===== config.mk =====
export PLATFORM = asap7
export DESIGN_NAME = adder_seq_nb
export DESIGN_NICKNAME = d
export VERILOG_FILES = /design/src/rtl/adder_seq_nb.sv
export SDC_FILE = /design/constraint.sdc
export NUM_CORES = 1
export LEC_CHECK = 0
export ABC_AREA = 1
export BUFFER_PORTS_ARGS = -buffer_cell BUFx2_ASAP7_75t_R
export CAP_MARGIN = 20
export CORE_MARGIN = 2
export CORE_UTILIZATION = 40
export CORNER = WC
export CTS_CLUSTER_DIAMETER = 50
export DETAILED_ROUTE_END_ITERATION = 12
export GPL_ROUTABILITY_DRIVEN = 0
export PLACE_DENSITY = 0.65
export SETUP_SLACK_MARGIN = 2.0
export SYNTH_ARGS = -nofsm -noshare
export SYNTH_HDL_FRONTEND = slang
export SYNTH_SLANG_ARGS = --single-unit

===== constraint.sdc =====
# times in ps, capacitances in fF
create_clock -name clk -period 860 [get_ports clk]
set_input_delay 129 -clock clk [delete_from_list [all_inputs] [get_ports clk]]
set_output_delay 129 -clock clk [all_outputs]
set_load 2 [all_outputs]

===== src/rtl/adder_seq_nb.sv =====
// Multi-cycle add/sub: operands latched on start, summed CHUNK bits per clock LSB first via registered carry.
// Latency: done pulses WIDTH/CHUNK cycles after the accept edge; one op per WIDTH/CHUNK+1 cycles back-to-back.
// Backpressure: start honoured only while ready (IDLE/DONE); ADDER_FLAGS_EN adds overflow/zero outputs.
module adder_seq_nb #(
  parameter int WIDTH = 16,
  parameter int CHUNK = 4
) (
  input  logic             clk,
  input  logic             reset,
  input  logic             start,
  input  logic             sub,
  input  logic [WIDTH-1:0] a,
  input  logic [WIDTH-1:0] b,
  input  logic             carry_in,
  output logic             ready,
  output logic             busy,
  output logic             done,
  output logic [WIDTH-1:0] sum,
  output logic             carry_out
`ifdef ADDER_FLAGS_EN
  ,
  output logic             overflow,
  output logic             zero
`endif
);

  localparam int NCH = WIDTH / CHUNK;
  localparam int CW  = (NCH > 1) ? $clog2(NCH) : 1;

  typedef enum logic [1:0] {IDLE, RUN, DONE} state_t;

  state_t           state_q, state_d;
  logic [CW-1:0]    cnt_q;
  logic [WIDTH-1:0] a_q, b_q, sum_q, sum_nxt;
  logic             carry_q, cout_q;
  logic             accept, last;
  logic [CHUNK-1:0] a_ch, b_ch;
  logic [CHUNK:0]   chunk_res;
`ifdef ADDER_FLAGS_EN
  logic             ovf_q, zero_q;
`endif

  always_comb begin
    state_d = state_q;
    accept  = 1'b0;
    case (state_q)
      IDLE: if (start) begin
        state_d = RUN;
        accept  = 1'b1;
      end
      RUN: if (last) state_d = DONE;
      DONE: begin
        if (start) begin
          state_d = RUN;
          accept  = 1'b1;
        end else begin
          state_d = IDLE;
        end
      end
      default: state_d = IDLE;
    endcase
  end

  assign last = (cnt_q == CW'(NCH - 1));

  // Constant-index chunk mux keeps every part-select static.
  always_comb begin
    a_ch    = '0;
    b_ch    = '0;
    sum_nxt = sum_q;
    for (int i = 0; i < NCH; i++) begin
      if (cnt_q == CW'(i)) begin
        a_ch = a_q[i*CHUNK +: CHUNK];
        b_ch = b_q[i*CHUNK +: CHUNK];
      end
    end
    chunk_res = {1'b0, a_ch} + {1'b0, b_ch} + {{CHUNK{1'b0}}, carry_q};
    for (int i = 0; i < NCH; i++) begin
      if (cnt_q == CW'(i)) sum_nxt[i*CHUNK +: CHUNK] = chunk_res[CHUNK-1:0];
    end
  end

  always_ff @(posedge clk) begin
    if (reset) begin
      state_q <= IDLE;
      cnt_q   <= '0;
      a_q     <= '0;
      b_q     <= '0;
      carry_q <= 1'b0;
      sum_q   <= '0;
      cout_q  <= 1'b0;
`ifdef ADDER_FLAGS_EN
      ovf_q   <= 1'b0;
      zero_q  <= 1'b0;
`endif
    end else begin
      state_q <= state_d;
      if (accept) begin
        a_q     <= a;
        b_q     <= sub ? ~b : b;
        carry_q <= sub ? 1'b1 : carry_in;
        sum_q   <= '0;
        cnt_q   <= '0;
`ifdef ADDER_FLAGS_EN
        ovf_q   <= 1'b0;
        zero_q  <= 1'b0;
`endif
      end else if (state_q == RUN) begin
        sum_q   <= sum_nxt;
        carry_q <= chunk_res[CHUNK];
        cnt_q   <= cnt_q + CW'(1);
        if (last) begin
          cout_q <= chunk_res[CHUNK];
`ifdef ADDER_FLAGS_EN
          ovf_q  <= (a_q[WIDTH-1] == b_q[WIDTH-1]) && (sum_nxt[WIDTH-1] != a_q[WIDTH-1]);
          zero_q <= (sum_nxt == '0);
`endif
        end
      end
    end
  end

  assign ready     = (state_q == IDLE) || (state_q == DONE);
  assign busy      = (state_q == RUN);
  assign done      = (state_q == DONE);
  assign sum       = sum_q;
  assign carry_out = cout_q;
`ifdef ADDER_FLAGS_EN
  assign overflow  = ovf_q;
  assign zero      = zero_q;
`endif

endmodule


==> summary.md, run 1 <==
| Metric | Value |
|---|---|
| Number of global-route vias before repair | roughly 2.6k |
| Die H | 14.31 um |
| Post-synthesis area per instance | 0.1288 um^2 |
| First-pass DRT Iterations | 4 |
| Critical Path Max Stage Delay | 175 ps |
| Comb pwr share | 23.8% |
| Die footprint | ~200 um^2 |
| Flops & latches, synth | 54 |
| # DRC | 0 |
| DP Area | 46.16 um^2 |
| CTS tree | done |
| Worst vdd ir | 0.001225 V |
| CP cell instances | NOR2x1 -> INVx1 -> OAI22x1 -> AO221x1 -> FAx1 -> INVx1 -> FAx1 -> FAx1 -> INVx1 -> NAND2x1 -> OA211x2 |
| Total CTS buffers | 5 |
| CP required | 928 ps |
| Adder-cell area share of the yosys netlist | 1.441% |
| Setup Skew | 12.44 ps |
| Clock Latency Late Sink | 90 ps |
| Placeable Area | 102.0 um^2 |
| Worst min-delay path class | primary input to flop |
| Area growth syn-to-layout | 11.25% |
| Final min period | between 700 and 800 ps |
| Simple-Gate Fraction of Synth Area | 12.66% |
| Place WS | 127.4 ps |
| Final setup TNS | 0 ps |
| Buf/Inv on CP | 3 |
| Crit. End Element | flop |
| Syn Nets | 370 |
| Post-CTS Setup Inserts | 0 |
| Final setup viols | 0 |
| Status | completed |
| Fill count | 525 |
| DRT Wirelength | 812 um |
| Seq/Total Area, Yosys | 37.05% |
| Via-per-instance ratio | around 6.1 |
| Grt total ovfl | 0 |
| Cell area after synthesis | approximately 43 um^2 |
| Fmax | 1325 MHz |
| Psw | 0.03856 mW |
| Starting DRT DRC Count | 44 |
| Kind of critical path | flop to flop |
| Hold_buf cts | 0 |
| WL/cell | 1.850 um |
| First-pass GRT wire length | about 1.3 mm |
| Clk slew on worst S/H paths | 78 ps |
| GRT Util Overall | under 10% |
| Final nets | between 400 and 500 |
| Num Clock Sinks | 54 |
| Port Buffer Count | 56 |
| Clock root cell | BUFx2 |
| H-tree Lvls | 2 |
| Largest family of logic cells by synthesized area | compound AO/OA/AOI/OAI gates |
| Largest net degree at the start of global routing | 34 |
| Post-CTS sizing | 0 |
| CP max FO | 12 |
| Initial Util | 41.68% |
| Seq pwr share | 48.6% |
| Wire length on M2 | 355 um |
| Design area | around 47 um^2 |
| Clk pwr share | 27.6% |
| Synth unique cells | 29 |
| Mapped Cells | 330 |
| Worst Path Arrival | 823 ps |
| Antenna diodes | 0 |
| Die W | around 14 um |
| Hold slack | 60.02 ps |
| FP Rows | 37 |
| Startpoint types | flop |
| Worst slew margin | 20.11% |
| Ys Warns | 1 |
| Routed vias | 2688 |
| Xor and xnor area share after synthesis | approximately 6% |
| Power Density | 2885 mW/mm^2 |
| Sw Ratio | 28.26% |
| Internal power | roughly 0.097 mW |
| Compound-cell area share of the yosys netlist | between 30 and 40% |
| Pins Over Slew Limit | 0 |
| M4 wire len | 51 um |
| Post-DP HPWL | approximately 650 um |
| Ports | 57 |
| Tot Pwr | 0.1364 mW |
| Critical Path Slowest Stage Cell | DFFHQNx1 |
| Final period utilization | 87.78% |
| Count of maximum capacitance violations | 0 |
| Dpl cells | 431 |
| Layout Utilization | between 40% and 50% |
| Layout Cells excl Fill | 439 |
| Wire length on M3 | 369 um |
| Layout cell share with drive strength beyond 1 | 43.84% |
| Worst-Margin Slew | 255.7 ps |
| Final WS setup | 105.1 ps |
| Static leakage | 578.6 nW |
| Max Root-Sink Buffers | 2 |
| Post-route ant nets | 0 |
| Hold Vio Cnt, Final | 0 |
| Worst path top cell family by delay | adder cells |
| RSZ-0062 raised after global routing | no |
## flip-flops by register name, indices dropped and copies added, names as in the netlist
name,flops
sum,16
carry_q,1
state_q,2
a_q,16
cnt_q,2
carry_out,1
b_q,16
## metal layers
metal	vias up	track usage, %
M1	1117	-
M2	1430	10.62
M3	104	9.078
M4	35	2.064
M5	2	1.685
M6	0	0
M7	-	0
## power by group through the flow
| stage | Sequential [mW] | Clock, mW | Combinational (mW) |
|---|---|---|---|
| after floorplan | 0.0678 | 0 | 0.0288 |
| after global placement | 0.0687 | 0 | 0.0324 |
| after detailed placement | 0.0687 | 0 | 0.0327 |
| after CTS | 0.0664 | 0.0382 | 0.0328 |
| after global routing | 0.0667 | 0.0400 | 0.0343 |
| final | 0.0663 | 0.0376 | 0.0325 |
## logic make-up (layout without fill, tap and decap cells)
family / after synthesis / count (layout)
buffers and inverters: 81 / 116
adders and majority gates: 3 / 3
DFF: 54 / 54
xor gates and xnor gates: 16 / 16
and+or+nand+nor: 56 / 56
AOI/OAI and AO/OA: 120 / 120
## cells in the final DEF, fill, tap and decap left out, drive strengths merged
| cell type | synthesis | routed |
|---|---|---|
| OAI21 | 11 | 11 |
| AO221 | 1 | 1 |
| DFFHQN | 54 | 54 |
| OR4 | 1 | 1 |
| OA21 | 39 | 39 |
| OA211 | 15 | 15 |
| AOI21 | 34 | 34 |
| AO21 | 15 | 15 |
| XNOR2 | 12 | 12 |
| AND2 | 12 | 12 |
| NAND2 | 21 | 21 |
| NOR2 | 19 | 19 |
| OR3 | 1 | 1 |
| OA22 | 2 | 2 |
| XOR2 | 4 | 4 |
| AOI22 | 2 | 2 |
| FA | 3 | 3 |
| BUF | 31 | 66 |
| OAI22 | 1 | 1 |
| AND3 | 2 | 2 |
| INV | 50 | 50 |
## synth_stat cells
cell      instances  area, um^2
BUFx6f            1      0.1458
OR4x1             1      0.1021
INVx3             1     0.07290
XNOR2x2          12       1.925
INVx2             6      0.3499
BUFx2            27       1.968
AOI22x1           2      0.2916
AND3x1            2      0.1750
AND2x4            5      0.7290
OA22x2            2      0.2916
AOI21x1          34       3.966
NAND2x2           1      0.1458
BUFx12f           2      0.5249
NOR2x1           17       1.487
NOR2x2            2      0.2916
NAND2x1          20       1.750
XOR2x2            4      0.6415
DFFHQNx1         54       15.75
FAx1              3      0.6124
OR3x1             1     0.08748
BUFx3             1     0.08748
OA211x2          15       1.750
AO221x1           1      0.1458
OAI21x1          11       1.283
AO21x1           15       1.312
OAI22x1           1      0.1458
OA21x2           39       3.980
INVx1            43       1.881
AND2x2            7      0.6124
## worst paths after layout
kind	start	to	slack [ps]	depth (start not counted)
worst min-delay path	a[0]	a_q[0]$_SDFFE_PP0P_	60	2
worst min register to register	a_q[15]$_SDFFE_PP0P_	a_q[15]$_SDFFE_PP0P_	80	1
worst max register to register	cnt_q[1]$_SDFFE_PP0P_	sum[10]$_SDFFE_PP0P_	105	11
worst max-delay path	cnt_q[1]$_SDFFE_PP0P_	sum[10]$_SDFFE_PP0P_	105	11
## cell type report
class	instances	area, um^2	area share (%)
multi-input cells	195	21.72	45.95
flip-flops and latches	54	15.75	33.30
repair buffers	58	4.228	8.942
inverters	50	2.304	4.872
well taps	74	2.158	4.564
clock buffers	8	1.123	2.374
No activity file was read; power rests on OpenSTA's default activity.
==> inputs of run 2 (changes only) <==
--- a/config.mk
+++ b/config.mk
@@ -6,6 +6,7 @@
 export NUM_CORES = 1
 export LEC_CHECK = 0
 export ABC_AREA = 1
+export ABC_CLOCK_PERIOD_IN_PS = 860
 export BUFFER_PORTS_ARGS = -buffer_cell BUFx2_ASAP7_75t_R
 export CAP_MARGIN = 20
 export CORE_MARGIN = 2
@@ -15,6 +16,7 @@
 export DETAILED_ROUTE_END_ITERATION = 12
 export GPL_ROUTABILITY_DRIVEN = 0
 export PLACE_DENSITY = 0.65
+export REMOVE_ABC_BUFFERS = 1
 export SETUP_SLACK_MARGIN = 2.0
 export SYNTH_ARGS = -nofsm -noshare
 export SYNTH_HDL_FRONTEND = slang
==> run 2 against run 1 <==
- fmax up 2.1%
- cell count unchanged
- critical path type unchanged
- core utilization down 0.36 points
- largest cell class unchanged
- first-iteration DRC count down 6.8%
- clock power down 23%
- wire length down 1.6%
- register-to-register slack better by 16 ps
- global-route usage down 0.056 points
- via count down 0.97%
==> summary.md, run 2 (synthesis results as in run 1) <==
| Metric | Value |
|---|---|
| DRT Wirelength | 799 um (-1.6%) |
| RSZ-0062 raised after global routing | no |
| Final setup TNS | 0 ps (unchanged) |
| Num Clock Sinks | 54 (unchanged) |
| # DRC | 0 (unchanged) |
| Grt total ovfl | 0 (unchanged) |
| Die W | 14.31 um (unchanged) |
| M4 wire len | 83 um (+63%) |
| Wire length on M2 | 351 um (-1.1%) |
| Routed vias | 2662 (-0.97%) |
| Die H | 14.31 um (unchanged) |
| Port Buffer Count | 56 (unchanged) |
| Post-CTS sizing | 0 (unchanged) |
| Crit. End Element | flop |
| Final setup viols | 0 (unchanged) |
| Layout Utilization | 46.02% (-0.36 points) |
| Final nets | 404 (unchanged) |
| Pins Over Slew Limit | 0 (unchanged) |
| Post-route ant nets | 0 (unchanged) |
| Power Density | 2712 mW/mm^2 (-6.0%) |
| First-pass GRT wire length | 1.294 mm (-0.77%) |
| FP Rows | 37 (unchanged) |
| Starting DRT DRC Count | 41 (-6.8%) |
| Fmax | 1353 MHz (+2.1%) |
| Clock Latency Late Sink | 88 ps (-2 ps) |
| Final period utilization | 85.94% (-1.8 points) |
| Post-DP HPWL | 628.5 um (-2.9%) |
| Status | completed |
| Most frequent cells in the layout | 64 x BUFx2, 54 x DFFHQNx1, 43 x INVx1 |
| First-pass DRT Iterations | 3 (-1) |
| H-tree Lvls | 2 (unchanged) |
| CTS tree | done |
| WL/cell | 1.820 um (-1.6%) |
| Antenna diodes | 0 (unchanged) |
| DP Area | 46.16 um^2 (unchanged) |
| Post-CTS Setup Inserts | 0 (unchanged) |
| Footprint of the multi-input gates | 21.72 um^2 (unchanged) |
| FF+latch area | 15.75 um^2 (unchanged) |
| Kind of critical path | flop to flop |
| CP required | 925 ps (-3 ps) |
| Worst min-delay path class | primary input to flop |
| Number of global-route vias before repair | 2498 (-2.5%) |
| Largest net degree at the start of global routing | 35 (+2.9%) |
| Hold Vio Cnt, Final | 0 (unchanged) |
| Worst vdd ir | 0.0008206 V (-33%) |
| Static leakage | 569.7 nW (-1.5%) |
| Die footprint | 204.7 um^2 (unchanged) |
| Hold_buf cts | 0 (unchanged) |
| Worst slew margin | 21.99% (+1.9 points) |
| Hold slack | 61.45 ps (+1.431 ps) |
| Wire length on M3 | 346 um (-6.2%) |
| GRT Util Overall | 4.738% (-0.056 points) |
| Worst Path Arrival | 804 ps (-19 ps) |
| Final min period | 739.1 ps (-15.89 ps) |
| Placeable Area | 102.0 um^2 (unchanged) |
| Fill count | 548 (+4.4%) |
| Count of maximum capacitance violations | 0 (unchanged) |
| Startpoint types | flop |
| Total CTS buffers | 5 (unchanged) |
| Initial Util | 41.68% (unchanged) |
| Via-per-instance ratio | 6.064 (-0.97%) |
| Design area | 46.92 um^2 (-0.77%) |
| Area growth syn-to-layout | 10.39% |
| Layout cell share with drive strength beyond 1 | 43.84% (unchanged) |
| Worst-Margin Slew | 249.6 ps (-6.019 ps) |
| Clock root cell | BUFx2 |
| Setup Skew | 9.946 ps (-2.497 ps) |
| Clk slew on worst S/H paths | 74 ps (-4 ps) |
| CP max FO | 12 (unchanged) |
| Ports | 57 (unchanged) |
| Max Root-Sink Buffers | 2 (unchanged) |
| Leading cell type in the layout, fill and taps excluded | BUFx2 |
## run 2: changes by cell type in the layout (fill, tap and decap cells not counted)
cell    delta
BUFx2      +1
BUFx24     -1
## run 2: critical path, cell delays in order (launching register included)
cell	delay, ps
DFFHQNx1	177
NOR2x1	75
INVx1	41
OAI22x1	22
AO221x1	58
FAx1	38
INVx1	27
FAx1	60
FAx1	110
INVx1	40
NAND2x1	26
OA211x2	40
## run 2: worst paths after layout
kind                                       startpoint  slack, ps  depth (start not counted)                    to
worst max-delay path            cnt_q[1]$_SDFFE_PP0P_        121                         11   sum[6]$_SDFFE_PP0P_
worst min register to register   a_q[15]$_SDFFE_PP0P_         78                          1  a_q[15]$_SDFFE_PP0P_
worst max register to register  cnt_q[1]$_SDFFE_PP0P_        121                         11   sum[6]$_SDFFE_PP0P_
worst min-delay path                            a[15]         61                          3  a_q[15]$_SDFFE_PP0P_
## run 2: report_power, final
| part | leakage [nW] | internal (mW) | switching (mW) |
|---|---|---|---|
| sequential | 147 | 0.0633 | 0.00282 |
| combinational | 411 | 0.0147 | 0.0171 |
| clock | 11.8 | 0.0111 | 0.0178 |
| total | 570 | 0.0890 | 0.0377 |
## run 2: cell type report
cell class	instances	area share (%)
flip-flops and latches	54	33.56
clock buffers	8	1.616
well taps	74	4.599
inverters	50	4.910
multi-input cells	195	46.30
repair buffers	58	9.012
## run 2: metal layers
layer  part of all wire, %  track usage (%)  vias up
M7                       0                0        -
M5                     2.1           0.9101        0
M2                      44            11.07     1402
M1                       -                -     1117
M4                      10            2.821       21
M6                       0                0        0
M3                      43            8.444      122
## run 2: per-stage QoR
| stage | power, mW | setup WS [ps] | cells |
|---|---|---|---|
| floorplan | 0.09393 | 176.8 | 299 |
| global placement | 0.1010 | 140.6 | 431 |
| detailed placement | 0.1011 | 132.4 | 431 |
| CTS | 0.1283 | 116.0 | 439 |
| global route | 0.1318 | 84.30 | 439 |
| finish | 0.1273 | 120.9 | 439 |
